[config.mk]
export PLATFORM = ihp-sg13g2
export DESIGN_NAME = elastic_pipe_reg
export DESIGN_NICKNAME = d
export VERILOG_FILES = /design/src/rtl/elastic_pipe_pkg.sv /design/src/rtl/elastic_pipe_stage.sv /design/src/rtl/elastic_pipe_reg.sv
export SDC_FILE = /design/constraint.sdc
export NUM_CORES = 1
export LEC_CHECK = 0
export ABC_AREA = 1
export ABC_CLOCK_PERIOD_IN_PS = 1400
export BUFFER_PORTS_ARGS = -buffer_cell sg13g2_buf_2
export CORE_UTILIZATION = 60
export CTS_CLUSTER_SIZE = 7
export DETAILED_ROUTE_END_ITERATION = 10
export PLACE_DENSITY = 0.86
export SKIP_CTS_REPAIR_TIMING = 1
export SLEW_MARGIN = 20
export SYNTH_ARGS = -nofsm -noshare
export SYNTH_HDL_FRONTEND = slang
export SYNTH_SLANG_ARGS = --single-unit
[constraint.sdc]
create_clock -name clk -period 1.4 [get_ports clk]
set_input_delay 0.28 -clock clk [delete_from_list [all_inputs] [get_ports clk]]
set_output_delay 0.28 -clock clk [all_outputs]
set_load 0.02 [all_outputs]
[src/rtl/elastic_pipe_pkg.sv]
// Shared constants and helpers for the elastic register pipeline.
package elastic_pipe_pkg;

  // Wide default that callers truncate to their data width.
  localparam logic [63:0] DEF_RESET_VAL = 64'h0;

  function automatic int cnt_w(input int depth);
    return $clog2(depth + 1);
  endfunction

endpackage

[src/rtl/elastic_pipe_stage.sv]
// One valid+data register of the elastic pipe with its link in the ready chain.
module elastic_pipe_stage #(
  parameter int               WIDTH     = 8,
  parameter logic [WIDTH-1:0] RESET_VAL = '0
) (
  input  logic             clk,
  input  logic             rst,
  input  logic             flush,
  input  logic             valid_in,
  input  logic [WIDTH-1:0] data_in,
  input  logic             ready_next,
  output logic             ready,
  output logic             valid,
  output logic [WIDTH-1:0] data
);

  // An empty stage always accepts, which is what collapses bubbles.
  assign ready = !valid || ready_next;

  always_ff @(posedge clk) begin
    if (!rst || flush) begin
      valid <= 1'b0;
      data  <= RESET_VAL;
    end else if (ready) begin
      valid <= valid_in;
      if (valid_in) data <= data_in;
    end
  end

endmodule

[src/rtl/elastic_pipe_reg.sv]
// DEPTH-stage valid/ready register pipeline with flush and occupancy count.
module elastic_pipe_reg
  import elastic_pipe_pkg::*;
#(
  parameter int               WIDTH     = 8,
  parameter int               DEPTH     = 4,
  parameter logic [WIDTH-1:0] RESET_VAL = WIDTH'(DEF_RESET_VAL)
) (
  input  logic                      clk,
  input  logic                      rst,
  input  logic                      in_valid,
  output logic                      in_ready,
  input  logic [WIDTH-1:0]          in_data,
  output logic                      out_valid,
  input  logic                      out_ready,
  output logic [WIDTH-1:0]          out_data,
  input  logic                      flush,
  output logic [cnt_w(DEPTH)-1:0]   count
);

  localparam int CW = cnt_w(DEPTH);

  logic [DEPTH:0]                  rdy;
  logic [DEPTH-1:0]                vld, vin;
  logic [DEPTH-1:0][WIDTH-1:0]     dat, din;
  logic                            in_xfer, out_xfer;

  assign rdy[DEPTH] = out_ready;

  for (genvar i = 0; i < DEPTH; i++) begin : g_stage
    if (i == 0) begin : g_head
      assign vin[i] = in_valid;
      assign din[i] = in_data;
    end else begin : g_body
      assign vin[i] = vld[i-1];
      assign din[i] = dat[i-1];
    end

    elastic_pipe_stage #(
      .WIDTH     (WIDTH),
      .RESET_VAL (RESET_VAL)
    ) u_stage (
      .clk        (clk),
      .rst        (rst),
      .flush      (flush),
      .valid_in   (vin[i]),
      .data_in    (din[i]),
      .ready_next (rdy[i+1]),
      .ready      (rdy[i]),
      .valid      (vld[i]),
      .data       (dat[i])
    );
  end

  assign in_ready  = rdy[0];
  assign out_valid = vld[DEPTH-1];
  assign out_data  = dat[DEPTH-1];
  assign in_xfer   = in_valid && in_ready;
  assign out_xfer  = out_valid && out_ready;

  // Tracked incrementally rather than popcounted; in and out cancel when both fire.
  always_ff @(posedge clk) begin
    if (!rst || flush) count <= '0;
    else               count <= count + CW'(in_xfer) - CW'(out_xfer);
  end

endmodule
==> reports/qor.yml, run 1 <==
place_inst: 254
worst-slew-pin-transition_ps: 191
antenna_cells: 0
drtPass1Iterations: 4
routedWlPerCell_um: 15.3
cts.clk_slew.worst_paths_ps: 40
grt_pass1_wl_um: 7030
gp_congestion: 0.481
arrival_ps: 840
final_cell_mix: "inv_1 (41), dfrbpq_1 (39), tiehi (39)"
portBuffers: 25
tns_ps: 0
ys_seq_area_share_pct: 60.1
cts_made_buffers: 9
rows: 18
maxCapViolCount: 0
endpoint_kind: "output pin"
clock_path_buffers: 2
initial_core_util_pct: 64.4
grtUsageTotal_pct: 5.71
cts_tree: "built"
post_drt_via_cell_ratio: 4.64
fp.dieArea_mm2: 0.0116
p_sw_w: 0.000283
regToRegSetupSlack_ps: 290
clkPwrFrac_pct: 22.2
area.growth.synth_to_final_pct: 18.5
drc_errors: 0
whs_path_depth: 3
status: "finished clean"
pre_cts_slack_ps: 170
n_tap_cell: 0
critPathKind: "reg -> out"
required_ps: 1120
vias: 1226
clock_sink_count: 39
drtIter0Drc: 61
overflow: 0
rsz0062_at_grt: "no"
max_freq_ghz: 0.890
h-tree-depth: 3
combPwrFrac_pct: 3.8
critical_path.startpoint_type: "flop"
p_sw_share_pct: 13.6
hp-start: "in_data[4]"
synth_area_mm2: 0.00318
yosys_warnings: 1
chipWidth_um: 108
drv_fanout: 0
grt_max_degree: 9
power_frac_seq_pct: 74.0
r2r_start: "g_stage[3].u_stage.valid$_SDFFE_PP0P_"
antenna_found_initial: 0
ios: 26
power.density_mw_per_mm2: 551
finalWorstSetupSlack_ps: 277
hold_class: "in -> reg"
min_period_ps: 1120
synth_seq_cells: 39
cts_root_buf: "buf_4"
r2r-end: "g_stage[0].u_stage.data[3]$_SDFFE_PP0P_"
final_common_cell: "inv_1"
syn_inst: 193
clk_latency_ps: 220
coreArea_mm2: 0.00493
finalHoldViolations: 0
fin_skew_ps: 2.97
stdcell_count: 264
fin_crit_sh_pct: 80.2
rr_worst_depth: 8
slew_violations: 0
cp_max_fo: 3
synth_cell_types: 19
ant_nets: 0
routed_wl_um: 4050
dp_hpwl_um: 3270
final_nets: 278
ir_drop_uv: 5320
hold_end: "g_stage[0].u_stage.data[4]$_SDFFE_PP0P_"
fp.dieH_um: 108
syn_area_per_cell_um2: 16.5
internal_power_w: 0.00179
relSlewSlack_pct: 92.4
finalSetupViolCount: 0
p_leak_nw: 92.0
drive_gt1_share_pct: 17.0
grt_pass1_vias: 1302
-- kinds of logic after synthesis --
kind of cell / Yosys count / synth area share, %
compound gates: 71 / 20.4
flops: 39 / 60.1
xor+xnor: 1 / 0.457
other cells: 1 / 0.228
buf+inv: 58 / 12.3
simple gates: 23 / 6.40
-- through the flow --
stage	cell area, um^2	power, W	hold slack, ps	utilization (%)
after global placement	3630	0.00163	274	73.6
final	3760	0.00208	263	76.3
after CTS	3760	0.00209	251	76.3
after detailed placement	3630	0.00163	277	73.6
after floorplan	3450	0.00161	263	-
after global routing	3760	0.00214	247	76.3
-- registers in the layout, summed over array words and instances (netlist names) --
| signal | cells |
|---|---|
| g_stage.u_stage.valid | 4 |
| count | 3 |
| g_stage.u_stage.data | 32 |
-- routing by layer --
metal | global-route usage (%) | routed length, um
Metal5 | 0 | 0
Metal4 | 0 | 78
Metal3 | 8.08 | 1620
Metal2 | 15.7 | 2350
-- power by group through the flow --
| stage | clock (W) | sequential (W) | combinational, W |
|---|---|---|---|
| 4_1_cts | 0.000480 | 0.00154 | 0.0000777 |
| 2_1_floorplan | 0 | 0.00155 | 0.0000570 |
| 5_1_grt | 0.000516 | 0.00154 | 0.0000914 |
| 3_5_place_dp | 0 | 0.00155 | 0.0000775 |
| 6_report | 0.000461 | 0.00154 | 0.0000788 |
| 3_3_place_gp | 0 | 0.00155 | 0.0000748 |
-- worst max-delay path: stages, from the launching register on --
cell	delay (ps)
dfrbpq_1	200
inv_2	40
nor2_2	50
nand4_1	180
buf_2	160
-- Yosys cell counts --
library cell	count	area [um^2]
inv_1	40	218
dfrbpq_1	39	1910
a21oi_1	37	336
o21ai_1	33	299
buf_1	12	87.1
nand2_1	8	58.1
nand2_2	4	43.5
nand3_1	4	36.3
buf_2	2	18.1
buf_8	2	47.2
nand4_1	2	21.8
nor2_1	2	14.5
nor2b_1	2	18.1
a21oi_2	1	14.5
buf_4	1	14.5
inv_2	1	7.26
nor2_2	1	10.9
tiehi	1	7.26
xnor2_1	1	14.5
-- cell type report --
| cell class | instances | area, um^2 |
|---|---|---|
| Sequential cell | 39 | 1910 |
| Fill cell | 210 | 1170 |
| Multi-Input combinational cell | 95 | 867 |
| Timing Repair Buffer | 40 | 343 |
| Tie cell | 39 | 283 |
| Inverter | 41 | 225 |
| Clock buffer | 9 | 131 |
| Clock inverter | 1 | 5.44 |
-- worst max path at each step --
stage / startpoint / endpoint / slack [ps] / depth (start not counted)
2_1_floorplan: out_ready / count[1]$_SDFF_PP0_ / 210 / 8
3_3_place_gp: out_ready / g_stage[0].u_stage.data[7]$_SDFFE_PP0P_ / 230 / 8
3_5_place_dp: out_ready / g_stage[0].u_stage.data[3]$_SDFFE_PP0P_ / 170 / 8
4_1_cts: g_stage[3].u_stage.valid$_SDFFE_PP0P_ / in_ready / 260 / 4
5_1_grt: g_stage[3].u_stage.valid$_SDFFE_PP0P_ / g_stage[0].u_stage.data[3]$_SDFFE_PP0P_ / 170 / 8
6_report: g_stage[3].u_stage.valid$_SDFFE_PP0P_ / in_ready / 280 / 4
Note: power is estimated with default switching activity, not from simulation.
==> inputs of run 2 (changes only) <==
--- a/config.mk
+++ b/config.mk
@@ -6,12 +6,12 @@
 export NUM_CORES = 1
 export LEC_CHECK = 0
 export ABC_AREA = 1
-export ABC_CLOCK_PERIOD_IN_PS = 1400
+export ABC_CLOCK_PERIOD_IN_PS = 900
 export BUFFER_PORTS_ARGS = -buffer_cell sg13g2_buf_2
-export CORE_UTILIZATION = 60
+export CORE_UTILIZATION = 50
 export CTS_CLUSTER_SIZE = 7
 export DETAILED_ROUTE_END_ITERATION = 10
-export PLACE_DENSITY = 0.86
+export PLACE_DENSITY = 0.76
 export SKIP_CTS_REPAIR_TIMING = 1
 export SLEW_MARGIN = 20
 export SYNTH_ARGS = -nofsm -noshare
==> constraint.sdc (replaced) <==
create_clock -name clk -period 0.9 [get_ports clk]
set_input_delay 0.18 -clock clk [delete_from_list [all_inputs] [get_ports clk]]
set_output_delay 0.18 -clock clk [all_outputs]
set_load 0.02 [all_outputs]
==> reports/qor.yml, run 2 (synthesis results as in run 1) <==
status: "finished, violations left"
violations: "setup timing"
pre_cts_slack_ps: -120
maxCapViolCount: 0
endpoint: "in_ready"
internal_power_w: 0.00290
ir_drop_uv: 6630
grt_max_degree: 9
fillers: 283
clkPwrFrac_pct: 24.3
p_leak_nw: 138
cts_made_buffers: 9
routed_wl_um: 4410
grtUsagemetal3_pct: 7.93
r2r_start: "g_stage[3].u_stage.valid$_SDFFE_PP0P_"
required_ps: 720
r2r-end: "count[0]$_SDFF_PP0_"
grtUsagemetal4_pct: 0
utilization_pct: 69.7
h-tree-depth: 3
crit_chain: "inv_2 -> nor2_2 -> nand4_1 -> buf_2 -> buf_8"
relSlewSlack_pct: 94.0
routedWlPerCell_um: 15.2
antenna_cells: 0
overflow: 0
portBuffers: 25
slowest_delay_ps: 200
ios: 26
slowest_stage: "dfrbpq_2"
rr_worst_depth: 8
stdcell_count: 290
n_tap_cell: 0
vias: 1330
grtUsageTotal_pct: 4.99
final_cell_mix: "inv_1 (40), tiehi (39), dfrbpq_1 (38)"
initial_core_util_pct: 53.1
cts.clk_slew.worst_paths_ps: 40
clock_path_buffers: 2
p_sw_share_pct: 14.1
use_metal2_pct: 12.6
min_period_ps: 1030
power.density_mw_per_mm2: 808
drive_gt1_share_pct: 23.1
hold_ws_ps: 158
post_drt_via_cell_ratio: 4.59
power_frac_seq_pct: 70.8
cts_tree: "built"
fin_skew_ps: 7.07
combPwrFrac_pct: 5.0
cp_max_fo: 2
multi_input_area_um2: 882
crit_path_start: "g_stage[3].u_stage.valid$_SDFFE_PP0P_"
grt_pass1_wl_um: 7010
critPathKind: "reg -> out"
dp_hpwl_um: 3390
antenna_found_initial: 0
finalSetupViolCount: 12
fp.dieH_um: 115
rows: 20
grt_pass1_vias: 1358
endpoint_kind: "output pin"
worst-slew-pin-transition_ps: 152
final_common_cell: "inv_1"
gp_congestion: 0.476
ant_nets: 0
hold_class: "in -> reg"
drtPass1Iterations: 4
drc_errors: 0
largest_reg_flops: 32
drtIter0Drc: 56
arrival_ps: 850
slew_violations: 0
final_nets: 298
p_sw_w: 0.000475
chipWidth_um: 115
place_inst: 270
coreArea_mm2: 0.00599
clk_latency_ps: 220
finalHoldViolations: 0
critical_path.startpoint_type: "flop"
drv_fanout: 0
fin_crit_sh_pct: 114
cts_root_buf: "buf_4"
clock_sink_count: 39
largest_register: "g_stage.u_stage.data"
seq_area_mm2: 0.00191
max_freq_ghz: 0.974
rsz0062_at_grt: "yes"
area.growth.synth_to_final_pct: 31.4
whs_path_depth: 3
fp.dieArea_mm2: 0.0132
regToRegSetupSlack_ps: -110
finalWorstSetupSlack_ps: -126
reg.largest.list: "g_stage.u_stage.data: 32 flops, g_stage.u_stage.valid: 4 flops, count: 3 flops"
busiest_layer: "Metal2"
-- run 2: worst min path at each step --
stage / from / endpoint / slack, ps
after floorplan: g_stage[3].u_stage.data[7]$_SDFFE_PP0P_ / g_stage[3].u_stage.data[7]$_SDFFE_PP0P_ / 260
after global placement: g_stage[3].u_stage.data[5]$_SDFFE_PP0P_ / g_stage[3].u_stage.data[5]$_SDFFE_PP0P_ / 270
after detailed placement: g_stage[3].u_stage.data[7]$_SDFFE_PP0P_ / g_stage[3].u_stage.data[7]$_SDFFE_PP0P_ / 280
after CTS: in_data[4] / g_stage[0].u_stage.data[4]$_SDFFE_PP0P_ / 150
after global routing: in_data[4] / g_stage[0].u_stage.data[4]$_SDFFE_PP0P_ / 150
final: in_data[4] / g_stage[0].u_stage.data[4]$_SDFFE_PP0P_ / 160
-- run 2: metrics by stage --
step / TNS (ps) / cell area, um^2 / power [W]
after floorplan: -2110 / 3470 / 0.00251
after global placement: -740 / 3830 / 0.00255
after detailed placement: -1180 / 3830 / 0.00256
after CTS: -689 / 4010 / 0.00338
after global routing: -2950 / 4170 / 0.00349
final: -860 / 4170 / 0.00338
-- run 2: critical path: cells and delay by family (launching register included) --
| family | cells | cell delay [ps] |
|---|---|---|
| buffers and inverters | 3 | 240 |
| DFF | 1 | 200 |
| and+or+nand+nor | 2 | 200 |
-- run 2: layer usage --
metal	routed length (um)	share of wire, %
Metal2	2570	58
Metal3	1790	41
Metal5	0	0
Metal4	47	1.1
-- run 2: power by group through the flow --
stage	Combinational (W)	Clock, W	Sequential [W]
2_1_floorplan	0.0000913	0	0.00242
3_3_place_gp	0.000138	0	0.00242
3_5_place_dp	0.000141	0	0.00242
4_1_cts	0.000141	0.000849	0.00239
5_1_grt	0.000189	0.000913	0.00239
6_report	0.000168	0.000819	0.00239
-- run 2: final cells by class --
type	instances	area share, %
clock inverter	1	0.130
sequential	39	45.8
timing repair buffer	60	16.6
clock buffer	15	4.17
multi-input combinational	95	21.1
tie	39	6.78
inverter	41	5.43
